The PDK used here is IHP SG13G2 with a modified .lib file: the timing, capacitance and power values were changed, while the .lef, .gds and wire RC files are unchanged. All results below are for the modified .lib, and differ from what the original PDK gives.

$ cat src/rtl/if_id_stage_if.sv
// Signal bundle between the fetch stage, the IF/ID register and the decode/hazard consumers.
interface if_id_stage_if;
  logic [15:0] PC_in_IF;
  logic [15:0] instr_IF;
  logic        MemRead_EX;
  logic [2:0]  rtaddr_EX;
  logic        PCSrc_EX;
  logic [15:0] PC_out_ID;
  logic [15:0] instr_ID;
  logic        valid_ID;
  logic [2:0]  opcode_ID;
  logic [2:0]  rsaddr_ID;
  logic [2:0]  rtaddr_ID;
  logic [2:0]  rdaddr_ID;
  logic [3:0]  funct_ID;
  logic [15:0] ZeroFilled_ID;
  logic [15:0] SignExtend_ID;
  logic        PCWrite;
  logic        IDEXflush;
  logic [15:0] stall_cnt;
  logic [15:0] flush_cnt;

  modport master (
    output PC_in_IF, instr_IF, MemRead_EX, rtaddr_EX, PCSrc_EX,
    input  PC_out_ID, instr_ID, valid_ID, opcode_ID, rsaddr_ID, rtaddr_ID,
           rdaddr_ID, funct_ID, ZeroFilled_ID, SignExtend_ID, PCWrite,
           IDEXflush, stall_cnt, flush_cnt
  );

  modport slave (
    input  PC_in_IF, instr_IF, MemRead_EX, rtaddr_EX, PCSrc_EX,
    output PC_out_ID, instr_ID, valid_ID, opcode_ID, rsaddr_ID, rtaddr_ID,
           rdaddr_ID, funct_ID, ZeroFilled_ID, SignExtend_ID, PCWrite,
           IDEXflush, stall_cnt, flush_cnt
  );
endinterface

$ cat src/rtl/if_id_stage.sv
// IF/ID pipeline register with field decode, load-use hazard detection,
// PC/ID-EX control generation and saturating stall/flush event counters.
module if_id_stage (
  input  logic          clk_i,
  input  logic          rst_n,
  if_id_stage_if.slave  bus
);
  logic [15:0] pc_q, pc_d;
  logic [15:0] instr_q, instr_d;
  logic        valid_q, valid_d;
  logic [15:0] stall_cnt_q, stall_cnt_d;
  logic [15:0] flush_cnt_q, flush_cnt_d;
  logic        load_use;

  // r0 is hardwired zero, so a load targeting it never creates a hazard
  always_comb begin
    load_use = bus.MemRead_EX && valid_q && (bus.rtaddr_EX != 3'd0) &&
               ((bus.rtaddr_EX == instr_q[12:10]) || (bus.rtaddr_EX == instr_q[9:7]));
  end

  always_comb begin
    pc_d        = pc_q;
    instr_d     = instr_q;
    valid_d     = valid_q;
    stall_cnt_d = stall_cnt_q;
    flush_cnt_d = flush_cnt_q;
    if (bus.PCSrc_EX) begin
      pc_d        = '0;
      instr_d     = '0;
      valid_d     = 1'b0;
      flush_cnt_d = (flush_cnt_q == '1) ? flush_cnt_q : flush_cnt_q + 16'd1;
    end else if (load_use) begin
      stall_cnt_d = (stall_cnt_q == '1) ? stall_cnt_q : stall_cnt_q + 16'd1;
    end else begin
      pc_d    = bus.PC_in_IF;
      instr_d = bus.instr_IF;
      valid_d = 1'b1;
    end
  end

  always_ff @(posedge clk_i or negedge rst_n) begin
    if (!rst_n) begin
      pc_q        <= '0;
      instr_q     <= '0;
      valid_q     <= 1'b0;
      stall_cnt_q <= '0;
      flush_cnt_q <= '0;
    end else begin
      pc_q        <= pc_d;
      instr_q     <= instr_d;
      valid_q     <= valid_d;
      stall_cnt_q <= stall_cnt_d;
      flush_cnt_q <= flush_cnt_d;
    end
  end

  assign bus.PC_out_ID     = pc_q;
  assign bus.instr_ID      = instr_q;
  assign bus.valid_ID      = valid_q;
  assign bus.opcode_ID     = instr_q[15:13];
  assign bus.rsaddr_ID     = instr_q[12:10];
  assign bus.rtaddr_ID     = instr_q[9:7];
  assign bus.rdaddr_ID     = instr_q[6:4];
  assign bus.funct_ID      = instr_q[3:0];
  assign bus.ZeroFilled_ID = {9'b0, instr_q[6:0]};
  assign bus.SignExtend_ID = {{9{instr_q[6]}}, instr_q[6:0]};
  assign bus.PCWrite       = bus.PCSrc_EX || !load_use;
  assign bus.IDEXflush     = bus.PCSrc_EX || load_use;
  assign bus.stall_cnt     = stall_cnt_q;
  assign bus.flush_cnt     = flush_cnt_q;
endmodule

$ cat src/flat_wrapper.sv
// flat-port wrapper written by rule: the top's interface ports become plain ports
module if_id_stage_flat 
  (clk_i, rst_n, bus_PC_in_IF, bus_instr_IF, bus_MemRead_EX, bus_rtaddr_EX, bus_PCSrc_EX, bus_PC_out_ID, bus_instr_ID, bus_valid_ID, bus_opcode_ID, bus_rsaddr_ID, bus_rtaddr_ID, bus_rdaddr_ID, bus_funct_ID, bus_ZeroFilled_ID, bus_SignExtend_ID, bus_PCWrite, bus_IDEXflush, bus_stall_cnt, bus_flush_cnt);
  if_id_stage_if bus_i ();
  input  logic clk_i;
  input  logic rst_n;
  input wire logic [$bits(bus_i.PC_in_IF)-1:0] bus_PC_in_IF;
  input wire logic [$bits(bus_i.instr_IF)-1:0] bus_instr_IF;
  input wire logic [$bits(bus_i.MemRead_EX)-1:0] bus_MemRead_EX;
  input wire logic [$bits(bus_i.rtaddr_EX)-1:0] bus_rtaddr_EX;
  input wire logic [$bits(bus_i.PCSrc_EX)-1:0] bus_PCSrc_EX;
  output wire logic [$bits(bus_i.PC_out_ID)-1:0] bus_PC_out_ID;
  output wire logic [$bits(bus_i.instr_ID)-1:0] bus_instr_ID;
  output wire logic [$bits(bus_i.valid_ID)-1:0] bus_valid_ID;
  output wire logic [$bits(bus_i.opcode_ID)-1:0] bus_opcode_ID;
  output wire logic [$bits(bus_i.rsaddr_ID)-1:0] bus_rsaddr_ID;
  output wire logic [$bits(bus_i.rtaddr_ID)-1:0] bus_rtaddr_ID;
  output wire logic [$bits(bus_i.rdaddr_ID)-1:0] bus_rdaddr_ID;
  output wire logic [$bits(bus_i.funct_ID)-1:0] bus_funct_ID;
  output wire logic [$bits(bus_i.ZeroFilled_ID)-1:0] bus_ZeroFilled_ID;
  output wire logic [$bits(bus_i.SignExtend_ID)-1:0] bus_SignExtend_ID;
  output wire logic [$bits(bus_i.PCWrite)-1:0] bus_PCWrite;
  output wire logic [$bits(bus_i.IDEXflush)-1:0] bus_IDEXflush;
  output wire logic [$bits(bus_i.stall_cnt)-1:0] bus_stall_cnt;
  output wire logic [$bits(bus_i.flush_cnt)-1:0] bus_flush_cnt;
  assign bus_i.PC_in_IF = bus_PC_in_IF;
  assign bus_i.instr_IF = bus_instr_IF;
  assign bus_i.MemRead_EX = bus_MemRead_EX;
  assign bus_i.rtaddr_EX = bus_rtaddr_EX;
  assign bus_i.PCSrc_EX = bus_PCSrc_EX;
  assign bus_PC_out_ID = bus_i.PC_out_ID;
  assign bus_instr_ID = bus_i.instr_ID;
  assign bus_valid_ID = bus_i.valid_ID;
  assign bus_opcode_ID = bus_i.opcode_ID;
  assign bus_rsaddr_ID = bus_i.rsaddr_ID;
  assign bus_rtaddr_ID = bus_i.rtaddr_ID;
  assign bus_rdaddr_ID = bus_i.rdaddr_ID;
  assign bus_funct_ID = bus_i.funct_ID;
  assign bus_ZeroFilled_ID = bus_i.ZeroFilled_ID;
  assign bus_SignExtend_ID = bus_i.SignExtend_ID;
  assign bus_PCWrite = bus_i.PCWrite;
  assign bus_IDEXflush = bus_i.IDEXflush;
  assign bus_stall_cnt = bus_i.stall_cnt;
  assign bus_flush_cnt = bus_i.flush_cnt;
  if_id_stage u_core (.clk_i(clk_i), .rst_n(rst_n), .bus(bus_i));
endmodule
$ cat config.mk
export PLATFORM = ihp-sg13g2
export DESIGN_NAME = if_id_stage_flat
export DESIGN_NICKNAME = d
export VERILOG_FILES = /design/src/rtl/if_id_stage_if.sv /design/src/rtl/if_id_stage.sv /design/src/flat_wrapper.sv
export SDC_FILE = /design/constraint.sdc
export NUM_CORES = 1
export LEC_CHECK = 0
export BUFFER_PORTS_ARGS = -buffer_cell sg13g2_buf_2
export CAP_MARGIN = 0
export CELL_PAD_IN_SITES_DETAIL_PLACEMENT = 1
export CELL_PAD_IN_SITES_GLOBAL_PLACEMENT = 1
export CORE_UTILIZATION = 37
export CTS_CLUSTER_DIAMETER = 50
export DETAILED_ROUTE_END_ITERATION = 10
export LIB_FILES = /design/modified/sg13g2_stdcell_typ_1p20V_25C.lib
export PLACE_DENSITY_LB_ADDON = 0.1
export SYNTH_ARGS = -nofsm -noshare
export SYNTH_HDL_FRONTEND = slang
export SYNTH_SLANG_ARGS = --single-unit
$ cat constraint.sdc
create_clock -name clk_i -period 1.28 [get_ports clk_i]
set_clock_uncertainty 0.15 [all_clocks]
set_input_delay 0.256 -clock clk_i [delete_from_list [all_inputs] [get_ports clk_i]]
set_output_delay 0.256 -clock clk_i [all_outputs]
set_load 0.005 [all_outputs]
$ cat ihp-sg13g2_excerpts/config.mk
# From ihp-sg13g2/config.mk (excerpt)
# The design's config.mk overrides what is set with ?=.
export DONT_USE_CELLS += \
sg13g2_lgcp_1 \
sg13g2_sighold \
sg13g2_slgcp_1 \
sg13g2_dfrbp_2
export IO_PLACER_V ?= Metal2
export IO_PLACER_H ?= Metal3
export CORE_MARGIN ?= 17.5
export PLACE_DENSITY ?= 0.65
export MIN_ROUTING_LAYER    ?= Metal2
export MAX_ROUTING_LAYER    ?= Metal5
$ cat ihp-sg13g2_excerpts/tech.lef
# From ihp-sg13g2/lef/sg13g2_tech.lef (excerpt)
LAYER Metal1
  TYPE ROUTING ;
  DIRECTION HORIZONTAL ;
  PITCH 0.42 ;
  WIDTH 0.16 ;
END Metal1
LAYER Metal2
  TYPE ROUTING ;
  DIRECTION VERTICAL ;
  PITCH 0.48 ;
  WIDTH 0.20 ;
END Metal2
LAYER Metal3
  TYPE ROUTING ;
  DIRECTION HORIZONTAL ;
  PITCH 0.42 ;
  WIDTH 0.20 ;
END Metal3
LAYER Metal4
  TYPE ROUTING ;
  DIRECTION VERTICAL ;
  PITCH 0.48 ;
  WIDTH 0.20 ;
END Metal4
LAYER Metal5
  TYPE ROUTING ;
  DIRECTION HORIZONTAL ;
  PITCH 0.42 ;
  WIDTH 0.20 ;
END Metal5
# From ihp-sg13g2/lef/sg13g2_stdcell.lef (excerpt)
SITE CoreSite
  CLASS CORE ;
  SIZE 0.48 BY 3.78 ;
END CoreSite
$ cat ihp-sg13g2_excerpts/setRC.tcl
# From ihp-sg13g2/setRC.tcl (excerpt)
# Resistance in kohm and capacitance in pF, per um of wire. Final timing uses extracted values instead.
set_layer_rc -layer Metal2 -resistance 2.53519E-03 -capacitance 1.69121E-04
set_layer_rc -layer Metal3 -resistance 1.54329E-03 -capacitance 1.82832E-04
set_layer_rc -layer Metal4 -resistance 6.31424E-04 -capacitance 1.66454E-04
set_layer_rc -layer Metal5 -resistance 6.84051E-04 -capacitance 8.57431E-05
set_wire_rc -signal -resistance 2.07259E-03 -capacitance 1.73072E-04
set_wire_rc -clock -resistance 2.48603E-03 -capacitance 1.44812E-04
$ cat ihp-sg13g2_excerpts/modified/cells.lib
/* Modified .lib (not the original IHP SG13G2 values) */
/* An excerpt, not the whole library; the values are the modified ones that the flow read. It holds,
   for a selection of cell families, the type with the most instances after synthesis (run 1). Some
   cells of the worst setup path after synthesis (run 1) are included. Some of that path's arcs have
   their delay table, with only the index points near the path's slews and loads. Of an arc's
   conditions, only those that set its delay on the path are kept. The other tables are samples, cut
   to their first index points. Other cells, attributes and tables are omitted. */
/* /design/modified/sg13g2_stdcell_typ_1p20V_25C.lib (modified) */
library (sg13g2_stdcell_typ_1p20V_25C) {
  delay_model : table_lookup;
  capacitive_load_unit (1,pf);
  leakage_power_unit : "1pW";
  time_unit : "1ns";
  voltage_unit : "1V";
  nom_voltage : 1.2;
  power_lut_template (POWER_7x7ds1) {
    variable_1 : input_transition_time;
    variable_2 : total_output_net_capacitance;
  }
  lu_table_template (TIMING_DELAY_7x7ds1) {
    variable_1 : input_net_transition;
    variable_2 : total_output_net_capacitance;
  }
  power_lut_template (passive_POWER_7x1ds1) {
    variable_1 : input_transition_time;
  }
  cell (sg13g2_a21oi_1) {
    area : 9.072;
    cell_leakage_power : 169.426;
    pin (Y) {
      direction : "output";
      function : "!((A1*A2)+B1)";
      max_capacitance : 0.3;
      timing () {
        related_pin : "A2";
        timing_sense : negative_unate;
        timing_type : combinational;
        cell_rise (TIMING_DELAY_7x7ds1) {
          index_1 ("0.0186, 0.0966, 0.174");
          index_2 ("0.001, 0.0234");
          values ( \
            "0.0450553, 0.15289", \
            "0.0681621, 0.180102", \
            "0.0821115, 0.20293" \
          );
        }
      }
    }
    pin (A1) {
      direction : "input";
      capacitance : 0.00319476;
    }
    pin (A2) {
      direction : "input";
      capacitance : 0.00323246;
    }
    pin (B1) {
      direction : "input";
      capacitance : 0.00305099;
    }
  }
  cell (sg13g2_and4_1) {
    area : 14.5152;
    cell_leakage_power : 126.084;
    pin (X) {
      direction : "output";
      function : "(A*B*C*D)";
      max_capacitance : 0.3;
      timing () {
        related_pin : "A";
        timing_sense : positive_unate;
        timing_type : combinational;
        cell_rise (TIMING_DELAY_7x7ds1) {
          index_1 ("0.0186, 0.0966, 0.174");
          index_2 ("0.001, 0.0234");
          values ( \
            "0.11037, 0.19075", \
            "0.139544, 0.220591", \
            "0.163372, 0.245308" \
          );
        }
      }
    }
    pin (A) {
      direction : "input";
      capacitance : 0.00329398;
    }
    pin (B) {
      direction : "input";
      capacitance : 0.00346915;
    }
    pin (C) {
      direction : "input";
      capacitance : 0.00346275;
    }
    pin (D) {
      direction : "input";
      capacitance : 0.00347382;
    }
  }
  cell (sg13g2_buf_1) {
    area : 7.2576;
    cell_leakage_power : 163.269;
    pin (X) {
      direction : "output";
      function : "A";
      max_capacitance : 0.3;
      internal_power () {
        related_pin : "A";
        rise_power (POWER_7x7ds1) {
          index_1 ("0.0186, 0.0966");
          index_2 ("0.001, 0.0234");
          values ( \
            "0.00628586, 0.00673686", \
            "0.00598735, 0.00635702" \
          );
        }
      }
    }
    pin (A) {
      direction : "input";
      capacitance : 0.00217285;
    }
  }
  cell (sg13g2_buf_8) {
    area : 23.5872;
    pin (X) {
      direction : "output";
      function : "A";
      max_capacitance : 2.4;
      timing () {
        related_pin : "A";
        timing_sense : positive_unate;
        timing_type : combinational;
        cell_rise (TIMING_DELAY_7x7ds1) {
          index_1 ("0.0186, 0.0966");
          index_2 ("0.001, 0.1872, 0.312");
          values ( \
            "0.0391093, 0.0900977, 0.120805", \
            "0.0655749, 0.117387, 0.147989" \
          );
        }
      }
    }
    pin (A) {
      direction : "input";
      capacitance : 0.00822315;
    }
  }
  cell (sg13g2_dfrbpq_1) {
    area : 48.9888;
    cell_leakage_power : 459.464;
    pin (Q) {
      direction : "output";
      function : "IQ";
      max_capacitance : 0.3;
      timing () {
        related_pin : "CLK";
        timing_sense : non_unate;
        timing_type : rising_edge;
        cell_rise (TIMING_DELAY_7x7ds1) {
          index_1 ("0.0186, 0.0966, 0.174");
          index_2 ("0.001, 0.0234");
          values ( \
            "0.0937872, 0.132934", \
            "0.11633, 0.155821", \
            "0.131731, 0.17115" \
          );
        }
      }
    }
    pin (CLK) {
      direction : "input";
      capacitance : 0.00299125;
      internal_power () {
        rise_power (passive_POWER_7x1ds1) {
          index_1 ("0.0186, 0.0966, 0.174");
          values ( \
            "0.0206575, 0.0199351, 0.0199845" \
          );
        }
      }
    }
    pin (D) {
      direction : "input";
      capacitance : 0.00153319;
    }
    pin (RESET_B) {
      direction : "input";
      capacitance : 0.00549359;
    }
    ff (IQ,IQN) {
      clear : "RESET_B'";
      clocked_on : "CLK";
      next_state : "D";
    }
  }
  cell (sg13g2_inv_1) {
    area : 5.4432;
    cell_leakage_power : 50.4026;
    pin (Y) {
      direction : "output";
      function : "!(A)";
      max_capacitance : 0.3;
      timing () {
        related_pin : "A";
        timing_sense : negative_unate;
        timing_type : combinational;
        cell_rise (TIMING_DELAY_7x7ds1) {
          index_1 ("0.0186, 0.0966");
          index_2 ("0.001, 0.0234, 0.039");
          values ( \
            "0.0176856, 0.0730113, 0.110198", \
            "0.0342567, 0.109546, 0.148214" \
          );
        }
      }
    }
    pin (A) {
      direction : "input";
      capacitance : 0.00349829;
    }
  }
  cell (sg13g2_mux2_1) {
    area : 18.144;
    cell_leakage_power : 369.509;
    pin (X) {
      direction : "output";
      function : "(!S*A0)+(S*A1)";
      max_capacitance : 0.3;
      timing () {
        related_pin : "A0";
        timing_sense : positive_unate;
        timing_type : combinational;
        cell_rise (TIMING_DELAY_7x7ds1) {
          index_1 ("0.0186, 0.0966, 0.174");
          index_2 ("0.001, 0.0234, 0.039");
          values ( \
            "0.0754296, 0.142855, 0.185236", \
            "0.109336, 0.177079, 0.219553", \
            "0.13241, 0.201005, 0.243615" \
          );
        }
      }
    }
    pin (A0) {
      direction : "input";
      capacitance : 0.00330885;
    }
    pin (A1) {
      direction : "input";
      capacitance : 0.00343269;
    }
    pin (S) {
      direction : "input";
      capacitance : 0.00600987;
    }
  }
  cell (sg13g2_nand2_1) {
    area : 7.2576;
    cell_leakage_power : 66.6214;
    pin (Y) {
      direction : "output";
      function : "!(A*B)";
      max_capacitance : 0.3;
      internal_power () {
        related_pin : "B";
        rise_power (POWER_7x7ds1) {
          index_1 ("0.0186, 0.0966");
          index_2 ("0.001, 0.0234, 0.039");
          values ( \
            "0.0020716, 0.00222829, 0.00220208", \
            "0.00190959, 0.00208372, 0.00208924" \
          );
        }
      }
    }
    pin (A) {
      direction : "input";
      capacitance : 0.00323224;
    }
    pin (B) {
      direction : "input";
      capacitance : 0.00333549;
    }
  }
  cell (sg13g2_nand3_1) {
    area : 9.072;
    pin (Y) {
      direction : "output";
      function : "!(A*B*C)";
      max_capacitance : 0.3;
      timing () {
        related_pin : "C";
        timing_sense : negative_unate;
        timing_type : combinational;
        cell_fall (TIMING_DELAY_7x7ds1) {
          index_1 ("0.0186, 0.0966");
          index_2 ("0.001, 0.0234, 0.039");
          values ( \
            "0.0354337, 0.119358, 0.176975", \
            "0.0513936, 0.138733, 0.196658" \
          );
        }
      }
    }
    pin (A) {
      direction : "input";
      capacitance : 0.00322534;
    }
    pin (B) {
      direction : "input";
      capacitance : 0.00337063;
    }
    pin (C) {
      direction : "input";
      capacitance : 0.00333667;
    }
  }
  cell (sg13g2_nor2_1) {
    area : 7.2576;
    cell_leakage_power : 128.531;
    pin (Y) {
      direction : "output";
      function : "!(A+B)";
      max_capacitance : 0.3;
      timing () {
        related_pin : "A";
        timing_sense : negative_unate;
        timing_type : combinational;
        cell_rise (TIMING_DELAY_7x7ds1) {
          index_1 ("0.0186, 0.0966");
          index_2 ("0.001, 0.0234");
          values ( \
            "0.0411089, 0.169459", \
            "0.0642984, 0.199959" \
          );
        }
      }
    }
    pin (A) {
      direction : "input";
      capacitance : 0.00285824;
    }
    pin (B) {
      direction : "input";
      capacitance : 0.00274392;
    }
  }
  cell (sg13g2_o21ai_1) {
    area : 9.072;
    cell_leakage_power : 125.374;
    pin (Y) {
      direction : "output";
      function : "!((A1+A2)*B1)";
      max_capacitance : 0.3;
      timing () {
        related_pin : "A1";
        timing_sense : negative_unate;
        timing_type : combinational;
        cell_rise (TIMING_DELAY_7x7ds1) {
          index_1 ("0.0186, 0.0966");
          index_2 ("0.001, 0.0234");
          values ( \
            "0.0554784, 0.18561", \
            "0.0791391, 0.212507" \
          );
        }
      }
    }
    pin (A1) {
      direction : "input";
      capacitance : 0.00343898;
    }
    pin (A2) {
      direction : "input";
      capacitance : 0.00340741;
    }
    pin (B1) {
      direction : "input";
      capacitance : 0.00327382;
    }
  }
  cell (sg13g2_or2_2) {
    area : 10.8864;
    pin (X) {
      direction : "output";
      function : "(A+B)";
      max_capacitance : 0.6;
      timing () {
        related_pin : "B";
        timing_sense : positive_unate;
        timing_type : combinational;
        cell_rise (TIMING_DELAY_7x7ds1) {
          index_1 ("0.0186, 0.0966, 0.174");
          index_2 ("0.001, 0.0468, 0.078");
          values ( \
            "0.0664318, 0.141828, 0.187933", \
            "0.108432, 0.184886, 0.231077", \
            "0.136177, 0.214875, 0.261026" \
          );
        }
      }
    }
    pin (A) {
      direction : "input";
      capacitance : 0.00238241;
    }
    pin (B) {
      direction : "input";
      capacitance : 0.00221512;
    }
  }
  cell (sg13g2_or4_1) {
    area : 14.5152;
    cell_leakage_power : 132.797;
    pin (X) {
      direction : "output";
      function : "(A+B+C+D)";
      max_capacitance : 0.3;
    }
    pin (A) {
      direction : "input";
      capacitance : 0.00251021;
    }
    pin (B) {
      direction : "input";
      capacitance : 0.00242224;
    }
    pin (C) {
      direction : "input";
      capacitance : 0.00239046;
    }
    pin (D) {
      direction : "input";
      capacitance : 0.00231082;
    }
  }
  cell (sg13g2_tielo) {
    area : 7.2576;
    cell_leakage_power : 67.1037;
    pin (L_LO) {
      direction : "output";
      function : "0";
    }
  }
  cell (sg13g2_xnor2_1) {
    area : 14.5152;
    cell_leakage_power : 210.348;
    pin (Y) {
      direction : "output";
      function : "!(A^B)";
      max_capacitance : 0.3;
      timing () {
        related_pin : "A";
        timing_sense : positive_unate;
        timing_type : combinational;
        when : "B";
        cell_rise (TIMING_DELAY_7x7ds1) {
          index_1 ("0.0186, 0.0966");
          index_2 ("0.001, 0.0234, 0.039");
          values ( \
            "0.0743833, 0.143721, 0.187845", \
            "0.105988, 0.17633, 0.220672" \
          );
        }
      }
    }
    pin (A) {
      direction : "input";
      capacitance : 0.00539692;
    }
    pin (B) {
      direction : "input";
      capacitance : 0.00488478;
    }
  }
}
The following results are with the modified .lib, not the original.
Word-level counts from Yosys, hierarchy flattened
Index checks and enable logic that the tools add are counted.
- flip-flop bits (word level): 65
- bits of input ports: 39
- output and inout port bits: 115
- word-level logic and storage cells: 31
- $add $sub $neg: 2
- equality and inequality tests: 5
- mux-type cells: 6
- bitwise gates (word level): 3
- reduce and logical (&&, ||, !) cells: 10
- operators by type and width (operator ; number):
    2-to-1 mux 16 bit ; 4
    adder 16 x 1 -> 16 bit, second input constant ; 2
    == test 16 bit, second input constant ; 2
    == test 3 bit ; 2
    logical AND 1 bit ; 3
    logical OR 1 bit ; 3
    NOT 1 bit ; 3
    AND reduction 3 bit ; 1
    nonzero test 3 bit ; 1
    2-to-1 mux 1 bit ; 2
    inequality test 2 bit, second input constant ; 1
    AND reduction 2 bit ; 1
    zero test 1 bit ; 1

Depth between registers and ports, before layout
Gate-level depths: netlist (run 1).
- depth after elaboration: 5
- gate-level depth with buffers: 7
- mapped depth without buffers: 5

Least setup slack after synthesis (run 1)
OpenSTA, ideal clock, no wires.
- path kind: in2out
- start point: in bus_rtaddr_EX[0]
- end point: out bus_IDEXflush
- arrival: 0.828 ns
- data required time: 0.874 ns
- path slack: 0.046 ns
- stages: 6
- path buffers: 2
- cells stage by stage: xnor2_1 > nand3_1 > a21oi_1 > or2_2 > buf_8 > buf_8
- word-level cells in the longest chain between the ends: 4
- elaborated cells on any way between the ends: 7
- classes of those cells: 2 x eq/ne; 5 x reduce/logical
- RTL lines (item ; RTL line ; text):
    start: declaration ; flat_wrapper.sv:10 ; input wire logic [$bits(bus_i.rtaddr_EX)-1:0] bus_rtaddr_EX;
    == test 3 bit / nonzero test 3 bit (equally long branches) ; if_id_stage.sv:18, if_id_stage.sv:17 ;
    logical OR 1 bit / logical AND 1 bit (equally long branches) ; if_id_stage.sv:18, if_id_stage.sv:17 ;
    logical AND 1 bit (*) ; if_id_stage.sv:17 ; load_use = bus.MemRead_EX && valid_q && (bus.rtaddr_EX != 3'd0) &&
    logical OR 1 bit (*) ; if_id_stage.sv:68 ; assign bus.IDEXflush = bus.PCSrc_EX || load_use;
    end: declaration ; flat_wrapper.sv:23 ; output wire logic [$bits(bus_i.IDEXflush)-1:0] bus_IDEXflush;
Every way passes the cells marked *; elsewhere a longest branch is shown, timed or not.

Final worst setup path (run 1)
- start point: in bus_rtaddr_EX[2]
- end point: out bus_IDEXflush
Same word-level chain as after synthesis.

The excerpt's cells in the synthesized netlist (run 1)
- instances and area (library cell ; number ; total area (µm²)):
    dfrbpq_1 ; 65 ; 3184.3
    buf_1 ; 51 ; 370.1
    nand2_1 ; 46 ; 333.8
    inv_1 ; 40 ; 217.7
    o21ai_1 ; 35 ; 317.5
    xnor2_1 ; 23 ; 333.8
    nand3_1 ; 13 ; 117.9
    a21oi_1 ; 10 ; 90.7
    nor2_1 ; 10 ; 72.6
    buf_8 ; 4 ; 94.3
    and4_1 ; 4 ; 58.1
    mux2_1 ; 2 ; 36.3
    or4_1 ; 1 ; 14.5
    or2_2 ; 1 ; 10.9
    tielo ; 1 ; 7.3
    other types (15) ; 32 ; 395.5
    all cells ; 338 ; 5655.5

Cell delays on the worst setup path before layout (run 1)
OpenSTA, ideal clock, no wires.
- path kind: in2out
- arrival at the input port: 0.2560 ns
- arcs (library cell ; arc ; transitions ; input transition (ns) ; load capacitance (pF) ; arc delay (ns)):
    xnor2_1 ; A->Y ; rise->rise ; 0.0000 ; 0.0035 ; 0.0745
    nand3_1 ; C->Y ; rise->fall ; 0.0641 ; 0.0095 ; 0.0773
    a21oi_1 ; A2->Y ; fall->rise ; 0.0661 ; 0.0225 ; 0.1652
    or2_2 ; B->X ; rise->rise ; 0.1730 ; 0.0084 ; 0.1485
    buf_8 ; A->X ; rise->rise ; 0.0398 ; 0.0359 ; 0.0559
    buf_8 ; A->X ; rise->rise ; 0.0225 ; 0.0374 ; 0.0504
- arrival: 0.8277 ns
- data required time: 0.8740 ns
- path slack: 0.0463 ns

The following results are with the modified .lib, not the original.
==> out/results.ini, run 1 <==
[status]
outcome=finished with violations
failed_checks=fanout limit

[power_and_ir_drop]
p_leak_nw=549.9
p_sw_w=0.001015
power_w=0.008071
p_per_area_nw_per_um2=1104
switching_share=0.1258
p_clk_frac=0.212
combPwrFrac=0.074
p_seq_frac=0.714
peakVddDrop_mv=16.35
p_int_w=0.007055

[timing]
finalHoldViolations=0
report.final.slew_viol_count=0
worst_slew_pin_slew_ns=0.2326
drv_fanout=1
rsz0062_at_grt=yes
relSlewSlack=0.9072
setup_viol=0
max_freq_ghz=0.8269
fin_tns_setup_ns=0
min_period_over_period=0.9448
whs_ns=0.01437
fin_crit_ns=1.209

[clock_network]
clk_latency_ns=0.22
clkTransAtPathRegs_ns=0.02
cts.sinks=65
cts_tree=built
cts_buffer_depth=2
htreeDepth=4
cts_resized=0
cts_buffers=17
cts.root.buffer_cell=buf_4

[floorplanning]
dieArea_sq_um=25160
io_pins=154
dieWidth_microns=158.6
num_rows=32
die_y_microns=158.6
start_util=0.3790
n_tap_cell=0
coreArea_sq_um=14920

[placed_design]
place_area_sq_um=6759
dp_hpwl_mm=10.36
gp_congestion=0.5119
io_buffers=144

[detailed_routing]
drtIter0Drc=111
viasPerCell=5.058
num_vias=2529
firstDrtPassIters=4
ant_nets=0
drt_wl_total_mm=12.84
drc_errors=0
wire_per_inst_microns=25.69

[finish]
diodes=0
fill_cells=1056
nets=526
seq_area_sq_um=3184
area_growth_pct=29.29
multi_input_area_sq_um=1773
layout-drive-gt1-share=0.3440
finalInstanceArea_sq_um=7312

[global_route]
grt_pass1_wl_mm=19.84
grt_max_degree=17
grt_pass1_vias=2748
antenna_found_initial=0
overflow=0
grtUsageTotal=0.07002

[worst_setup_path]
cp.required_ns=0.87
critPathCaptureType=output pin
cp_max_fo=3
regToRegEndpoint=u_core.bus.stall_cnt[9]$_DFFE_PN0P_
rrSetupSlack_ns=0.20
cp_data_arrival_time_ns=0.80
timing.rr.start=u_core.bus.stall_cnt[0]$_DFFE_PN0P_
cp-start-kind=primary input
path_class=primary input to output pin
worstRegToRegCells=6

[logic_synthesis]
synth.cell_area_sq_um=5655
synth-main-ff-cell=dfrbpq_1
syn_area_per_cell_sq_um=16.73
ys_ff_latch=65
ys_warn_count=1
seq_area_frac_synth=0.5630
synth_cells=338
ys_types=30

[hold_path]
worstHoldStart=bus_PCSrc_EX
hold_path.class=primary input to register
whs_path_depth=2
worstHoldEndpoint=u_core.bus.valid_ID$_DFFE_PN0P_

[flow_run]
maxCapViolCount=0

==> flip-flops by register name (all words and copies together), names as in the netlist <==
signal,cells
u_core.bus.instr_ID,16
u_core.bus.valid_ID,1
u_core.bus.PC_out_ID,16
u_core.bus.stall_cnt,16
u_core.bus.flush_cnt,16
==> cells in the mapped netlist, types with 2 or more instances <==
cell / instances / area, sq um
nand3_1: 13 / 117.9
nor4_1: 2 / 21.77
and2_1: 2 / 18.14
nor4_2: 2 / 43.55
nor2_1: 10 / 72.58
dfrbpq_1: 65 / 3184
xnor2_1: 23 / 333.8
mux2_1: 2 / 36.29
a21oi_1: 10 / 90.72
buf_1: 51 / 370.1
xor2_1: 5 / 72.58
nand4_1: 9 / 97.98
o21ai_1: 35 / 317.5
and4_1: 4 / 58.06
inv_1: 40 / 217.7
buf_8: 4 / 94.35
nand3b_1: 2 / 25.40
nor3_1: 2 / 18.14
nand2_1: 46 / 333.8
==> layout make-up <==
class	instances	area share
timing repair buffer	178	0.2186
clock inverter	15	0.01117
multi-input combinational	176	0.2424
clock buffer	17	0.05360
inverter	40	0.02978
sequential	65	0.4355
tie	9	0.008933
==> per-stage QoR <==
stage	instances	worst slack (ns)	utilization
2_1_floorplan	346	0.04626	-
3_3_place_gp	462	0.06027	0.4529
5_1_grt	500	-0.02224	0.4900
3_5_place_dp	462	0.03305	0.4529
4_1_cts	494	0.04021	0.4847
6_report	500	0.07067	0.4900
==> placed cells by master, fill, tap and decap left out <==
cell and count:
a21oi_1 10, a221oi_1 1, and2_1 2, and3_1 1, and3_2 1, and4_1 4, buf_1 25, buf_2 149
buf_4 1, buf_8 16, dfrbpq_1 65, dlygate4sd3_1 4, inv_1 55, mux2_1 2, nand2_1 46, nand2b_1 1
nand2b_2 1, nand3_1 13, nand3b_1 2, nand4_1 9, nor2_1 10, nor3_1 2, nor3_2 1, nor4_1 2
nor4_2 2, o21ai_1 35, or2_1 1, or2_2 1, or4_1 1, tielo 9, xnor2_1 23, xor2_1 5
==> kinds of logic (layout without fill, tap and decap cells) <==
kind of cell | after synthesis | after routing | synth area share
buffers and inverters | 96 | 250 | 0.1222
XOR/XNOR | 28 | 28 | 0.07186
other | 1 | 9 | 0.001283
AND/OR/NAND/NOR | 100 | 100 | 0.1604
flip-flops | 65 | 65 | 0.5630
multiplexers | 2 | 2 | 0.006416
AO/OA/AOI/OAI | 46 | 46 | 0.07475
==> worst max-delay path by stage <==
stage / from / endpoint
global placement: bus_rtaddr_EX[1] / u_core.bus.stall_cnt[14]$_DFFE_PN0P_
floorplan: bus_rtaddr_EX[0] / bus_IDEXflush
global route: u_core.bus.instr_ID[9]$_DFFE_PN0P_ / bus_PCWrite
finish: bus_rtaddr_EX[2] / bus_IDEXflush
CTS: u_core.bus.instr_ID[11]$_DFFE_PN0P_ / bus_IDEXflush
detailed placement: bus_rtaddr_EX[1] / u_core.bus.stall_cnt[14]$_DFFE_PN0P_
==> metal layers <==
layer	up-vias	global-route usage	routed length (microns)
Metal2	1116	0.1986	7985
Metal5	-	0	0
Metal1	1403	-	-
Metal3	10	0.09436	4830
Metal4	0	0	27
==> power groups by stage <==
| stage | Combinational [W] | Clock, W | Sequential [W] |
|---|---|---|---|
| floorplan | 0.000278 | 0 | 0.00577 |
| global placement | 0.000589 | 0 | 0.00579 |
| detailed placement | 0.000601 | 0 | 0.00580 |
| CTS | 0.000604 | 0.00175 | 0.00577 |
| global route | 0.000659 | 0.00185 | 0.00579 |
| finish | 0.000595 | 0.00171 | 0.00576 |
==> worst max-delay path, stage by stage <==
cell and delay (ns):
buf_2 0.06, nor3_1 0.17, nand3b_1 0.07, a21oi_1 0.03, or2_2 0.15, buf_2 0.06
==> timing repair <==
| item | in CTS | in global routing |
|---|---|---|
| endpoints found under the hold margin | 0 | 4 |
| setup buffers | 0 | 2 |
| hold buffers | 0 | 4 |
| setup endpoints to repair | 0 | 2 |
Power figures use the tool's default switching activity.
==> run 2, diff against run 1 <==
--- a/config.mk
+++ b/config.mk
@@ -14,6 +14,7 @@
 export DETAILED_ROUTE_END_ITERATION = 10
 export LIB_FILES = /design/modified/sg13g2_stdcell_typ_1p20V_25C.lib
 export PLACE_DENSITY_LB_ADDON = 0.1
+export RECOVER_POWER = 50
 export SYNTH_ARGS = -nofsm -noshare
 export SYNTH_HDL_FRONTEND = slang
 export SYNTH_SLANG_ARGS = --single-unit
The following results are with the modified .lib, not the original.
==> out/results.ini, run 2 (synthesized netlist as in run 1, its figures left out) <==
[clock_network]
cts.sinks=65  ; unchanged
cts_resized=0  ; unchanged
clk_latency_ns=0.22  ; about the same
cts_buffers=17  ; unchanged
cts.root.buffer_cell=buf_4
cts_tree=built
cts_buffer_depth=2  ; unchanged
htreeDepth=4  ; unchanged
clkTransAtPathRegs_ns=0.02  ; about the same

[timing]
setup_viol=0  ; unchanged
worst_slack_ns=0.07135  ; +0.0006828 ns
min_period_over_period=0.9443  ; about the same
whs_ns=0.01605  ; +0.001676 ns
relSlewSlack=0.9072  ; unchanged
fin_crit_ns=1.209  ; -0.0006828 ns
report.final.slew_viol_count=0  ; unchanged
finalHoldViolations=0  ; unchanged
max_freq_ghz=0.8274  ; about the same
drv_fanout=1  ; unchanged
rsz0062_at_grt=yes
worst_slew_pin_slew_ns=0.2326  ; unchanged

[global_route]
grt_pass1_vias=2748  ; unchanged
grt_max_degree=17  ; unchanged
antenna_found_initial=0  ; unchanged
grt_pass1_wl_mm=19.84  ; unchanged
grtUsageTotal=0.07002  ; unchanged
overflow=0  ; unchanged

[floorplanning]
die_y_microns=158.6  ; unchanged
start_util=0.3790  ; unchanged
dieArea_sq_um=25160  ; unchanged
dieWidth_microns=158.6  ; unchanged
num_rows=32  ; unchanged
n_tap_cell=0  ; unchanged
io_pins=154  ; unchanged
coreArea_sq_um=14920  ; unchanged

[worst_setup_path]
cp.required_ns=0.87  ; about the same
cp_max_fo=3  ; unchanged
cp-start-kind=primary input
startpoint=bus_rtaddr_EX[2]
timing.rr.start=u_core.bus.stall_cnt[0]$_DFFE_PN0P_
cpPeakStageDelay_ns=0.17  ; about the same
path_class=primary input to output pin
cp_data_arrival_time_ns=0.80  ; about the same
cpMostUsedCell=buf_2
critPathCaptureType=output pin
path_cells=buf_2, nor3_1, nand3b_1, a21oi_1, or2_2, buf_2
slowest_stage=nor3_1

[detailed_routing]
num_vias=2522  ; -0.28%
drt_wl_total_mm=12.79  ; -0.44%
viasPerCell=5.044  ; -0.28%
drtIter0Drc=108  ; -2.7%
firstDrtPassIters=6  ; +2
wire_per_inst_microns=25.57  ; -0.44%
drc_errors=0  ; unchanged
ant_nets=0  ; unchanged

[finish]
utilization=0.4833  ; -0.006688
area_growth_pct=27.53
finalInstanceArea_sq_um=7212  ; -1.4%
diodes=0  ; unchanged
final_cell_mix=94 x buf_2, 80 x buf_1, 65 x dfrbpq_1, 55 x inv_1, 46 x nand2_1
final_common_cell=buf_2
layout-drive-gt1-share=0.2340  ; -0.1100
nets=526  ; unchanged

[power_and_ir_drop]
p_leak_nw=549.4  ; about the same
p_per_area_nw_per_um2=1115  ; +1.0%
power_w=0.008045  ; -0.33%
combPwrFrac=0.070  ; -0.004
p_sw_w=0.001017  ; +0.16%
p_int_w=0.007027  ; -0.40%
peakVddDrop_mv=16.20  ; -0.94%
p_clk_frac=0.213  ; about the same
p_seq_frac=0.716  ; +0.002
switching_share=0.1264  ; +0.0006197

[placed_design]
dp_hpwl_mm=10.36  ; unchanged
gp_congestion=0.5119  ; unchanged
dp_slack_ns=0.03305  ; unchanged
place_area_sq_um=6759  ; unchanged
io_buffers=144  ; unchanged

[status]
failed_checks=fanout limit
outcome=finished with violations

[hold_path]
hold_path.class=primary input to register
worstHoldStart=bus_PC_in_IF[8]

[flow_run]
maxCapViolCount=0  ; unchanged

run 2: layout make-up:
class                   count  area, sq um
multi-input cells         176         1773
fillers                  1075         7709
tie cells                   9        65.32
inverters                  40        217.7
flip-flops and latches     65         3184
clock inverters            15        81.65
clock buffers              17        391.9
repair buffers            178         1499
run 2: path summary, 6_finish.rpt:
check                                                           end  slack (ns)  cells past startpoint
worst max-delay path                                  bus_IDEXflush        0.07                      6
worst min-delay path            u_core.bus.PC_out_ID[8]$_DFFE_PN0P_        0.02                      3
worst max register to register  u_core.bus.stall_cnt[9]$_DFFE_PN0P_        0.20                      6
worst min register to register   u_core.bus.instr_ID[6]$_DFFE_PN0P_        0.02                      2
max in group asynchronous       u_core.bus.instr_ID[12]$_DFFE_PN0P_        0.54                      3
min in group asynchronous       u_core.bus.PC_out_ID[5]$_DFFE_PN0P_        0.07                      1
run 2: per-stage QoR:
stage / setup TNS, ns / std cells
finish: 0 / 500
floorplan: 0 / 346
global placement: 0 / 462
global route: -0.03616 / 500
detailed placement: 0 / 462
CTS: 0 / 494
run 2: metal layers:
metal | share of wire | vias up | routed length [microns] | GRT usage
Metal1 | - | 1403 | - | -
Metal2 | 0.62 | 1111 | 7989 | 0.1986
Metal3 | 0.37 | 8 | 4771 | 0.09436
Metal4 | 0.0020 | 0 | 25 | 0
Metal5 | 0 | - | 0 | 0
run 2: repair_timing:
item,in CTS,in global routing
endpoints found under the setup margin,0,2
hold buffers,0,4
hold endpoints to repair,0,4
setup buffers,0,2
run 2: worst max-delay path, delay by kind of cell:
kind | cells | cell delay [ns]
simple gates | 3 | 0.39
buf+inv | 2 | 0.12
compound gates | 1 | 0.03
run 2: power by group through the flow:
| stage | Combinational, W | Clock, W | Sequential, W |
|---|---|---|---|
| after floorplan | 0.000278 | 0 | 0.00577 |
| after global placement | 0.000589 | 0 | 0.00579 |
| after detailed placement | 0.000601 | 0 | 0.00580 |
| after CTS | 0.000604 | 0.00175 | 0.00577 |
| after global routing | 0.000632 | 0.00185 | 0.00579 |
| final | 0.000567 | 0.00172 | 0.00576 |
==> run 3, diff against run 2 <==
--- a/config.mk
+++ b/config.mk
@@ -11,6 +11,7 @@
 export CELL_PAD_IN_SITES_GLOBAL_PLACEMENT = 1
 export CORE_UTILIZATION = 37
 export CTS_CLUSTER_DIAMETER = 50
+export CTS_CLUSTER_SIZE = 6
 export DETAILED_ROUTE_END_ITERATION = 10
 export LIB_FILES = /design/modified/sg13g2_stdcell_typ_1p20V_25C.lib
 export PLACE_DENSITY_LB_ADDON = 0.1
==> constraint.sdc (replaced) <==
create_clock -name clk_i -period 1.2 [get_ports clk_i]
set_clock_uncertainty 0.15 [all_clocks]
set_input_delay 0.24 -clock clk_i [delete_from_list [all_inputs] [get_ports clk_i]]
set_output_delay 0.24 -clock clk_i [all_outputs]
set_load 0.005 [all_outputs]
The following results are with the modified .lib, not the original.
==> out/results.ini, run 3 (synthesized netlist as in run 1, its figures left out) <==
[detailed_routing]
dr_wl_metal4_microns=28  ; +12%
route.metal3.wl_mm=5.095  ; +6.8%
ant_nets=0  ; unchanged
wire_per_inst_microns=25.25  ; -1.3%
num_vias=2606  ; +3.3%
drc_errors=0  ; unchanged
drt_wl_total_mm=13.33  ; +4.3%
viasPerCell=4.936  ; -2.1%
firstDrtPassIters=4  ; -2
drtIter0Drc=96  ; -11%
wl_metal2_mm=8.208  ; +2.7%

[finish]
nets=554  ; +5.3%
multi_input_area_sq_um=1784  ; +0.61%
final_cell_mix=129 x buf_2, 59 x dfrbpq_1, 55 x inv_1, 54 x buf_1, 46 x nand2_1
seq_area_sq_um=3195  ; +0.34%
fill_cells=1030  ; -4.2%
layout-drive-gt1-share=0.3087  ; +0.07471
area_growth_pct=35.74
final_common_cell=buf_2
diodes=0  ; unchanged

[timing]
drv_fanout=1  ; unchanged
worst_slew_pin_slew_ns=0.2134  ; -0.01918 ns
setup_viol=0  ; unchanged
relSlewSlack=0.9149  ; +0.007649
max_freq_ghz=0.8582
rsz0062_at_grt=yes
finalHoldViolations=0  ; unchanged
fin_tns_setup_ns=0  ; unchanged
min_period_over_period=0.9710
worst_slack_ns=0.03479  ; -0.03656 ns
fin_crit_ns=1.165
report.final.slew_viol_count=0  ; unchanged

[placed_design]
gp_congestion=0.5283  ; +3.2%
dp_hpwl_mm=10.58  ; +2.2%
dp_slack_ns=-0.02994  ; -0.06299 ns
io_buffers=144  ; unchanged

[flow_run]
maxCapViolCount=0  ; unchanged

[worst_setup_path]
cpPeakStageDelay_ns=0.15  ; -0.02 ns
cp_max_fo=3  ; unchanged
cp-start-kind=register
regToRegEndpoint=u_core.bus.stall_cnt[12]$_DFFE_PN0P_
slowest_stage=or2_2
critPathCaptureType=output pin
path_cells=xnor2_1, nand3_1, buf_4, a21oi_2, or2_2, buf_8
timing.rr.start=u_core.bus.stall_cnt[0]$_DFFE_PN0P_
rrSetupSlack_ns=0.13  ; -0.07 ns
cp.required_ns=0.81  ; -0.06 ns
path_class=register to output pin
cp_data_arrival_time_ns=0.78  ; -0.02 ns
worstRegToRegCells=6  ; unchanged

[floorplanning]
dieWidth_microns=158.6  ; unchanged
start_util=0.3790  ; unchanged
io_pins=154  ; unchanged
die_y_microns=158.6  ; unchanged
coreArea_sq_um=14920  ; unchanged
n_tap_cell=0  ; unchanged
dieArea_sq_um=25160  ; unchanged
num_rows=32  ; unchanged

[global_route]
overflow=0  ; unchanged
antenna_found_initial=0  ; unchanged
grt_max_degree=17  ; unchanged
grt_pass1_vias=2826  ; +2.8%
grtUsageTotal=0.07106  ; +0.001046
grt_pass1_wl_mm=20.35  ; +2.6%

[clock_network]
cts.sinks=65  ; unchanged
cts_buffers=17  ; unchanged
clkTransAtPathRegs_ns=0.02  ; about the same
htreeDepth=4  ; unchanged
cts_buffer_depth=2  ; unchanged
clk_latency_ns=0.21  ; about the same
cts_tree=built
cts.root.buffer_cell=buf_4

[hold_path]
worstHoldEndpoint=u_core.bus.instr_ID[15]$_DFFE_PN0P_
whs_path_depth=3  ; unchanged
worstHoldStart=bus_instr_IF[15]
hold_path.class=primary input to register

[power_and_ir_drop]
p_leak_nw=533.2  ; -2.9%
power_w=0.008671  ; +7.8%
p_per_area_nw_per_um2=1129  ; +1.3%
peakVddDrop_mv=22.29  ; +38%

[status]
failed_checks=fanout limit
outcome=finished with violations

## run 3: cell count changes in the layout (fill, tap and decap cells not counted), sizes merged
| cell | change |
|---|---|
| dlygate4sd3 | +16 |
| buf | +12 |
## run 3: worst max-delay path by stage
stage,start,to,slack (ns),cells after the start
5_1_grt,u_core.bus.instr_ID[10]$_DFFE_PN0P_,bus_IDEXflush,-0.02,6
4_1_cts,u_core.bus.instr_ID[8]$_DFFE_PN0P_,bus_IDEXflush,0.002,5
2_1_floorplan,bus_rtaddr_EX[0],bus_PCWrite,0.04,5
6_report,u_core.bus.instr_ID[11]$_DFFE_PN0P_,bus_IDEXflush,0.03,6
3_3_place_gp,bus_rtaddr_EX[1],u_core.bus.instr_ID[14]$_DFFE_PN0P_,0.0007,8
3_5_place_dp,bus_rtaddr_EX[1],u_core.bus.PC_out_ID[2]$_DFFE_PN0P_,-0.03,8
## run 3: cell type report
cell class | count | area share
clock buffer | 17 | 0.05105
clock inverter | 15 | 0.01064
inverter | 40 | 0.02836
multi-input combinational | 176 | 0.2323
sequential | 65 | 0.4162
tie | 9 | 0.008509
timing repair buffer | 206 | 0.2529
## run 3: where the power goes
group	switching, W	internal (W)	total [W]
clock	0.000671	0.00116	0.00183
sequential	0.000154	0.00600	0.00616
combinational	0.000272	0.000411	0.000683
## run 3: repair_timing
action / 4_1_cts / 5_1_grt
setup buffers: 1 / 7
hold buffers: 10 / 10
hold endpoints to repair: 10 / 10
resized for setup: 1 / 7
pin swaps: 1 / 9
endpoints found under the setup margin: 2 / 2
## run 3: metal layers
metal,global-route usage,vias to the layer above,share of wire
Metal4,0,0,0.0021
Metal5,0,-,0
Metal1,-,1458,-
Metal2,0.1956,1144,0.62
Metal3,0.1003,4,0.38
## run 3: worst max-delay path, delay by kind of cell, from the launching register on
family | cells | cell delay, ns
AOI/OAI and AO/OA | 1 | 0.04
DFF | 1 | 0.11
buffers and inverters | 2 | 0.13
xor gates and xnor gates | 1 | 0.10
and+or+nand+nor | 2 | 0.19
## run 3: through the flow
| stage | cells | utilization | hold slack, ns | area [sq um] |
|---|---|---|---|---|
| 2_1_floorplan | 346 | - | 0.01570 | 5719 |
| 3_3_place_gp | 469 | 0.4572 | 0.01687 | 6822 |
| 3_5_place_dp | 469 | 0.4572 | 0.02141 | 6822 |
| 4_1_cts | 512 | 0.5012 | 0.00005720 | 7479 |
| 5_1_grt | 528 | 0.5145 | -0.001443 | 7677 |
| 6_report | 528 | 0.5145 | 0.007974 | 7677 |
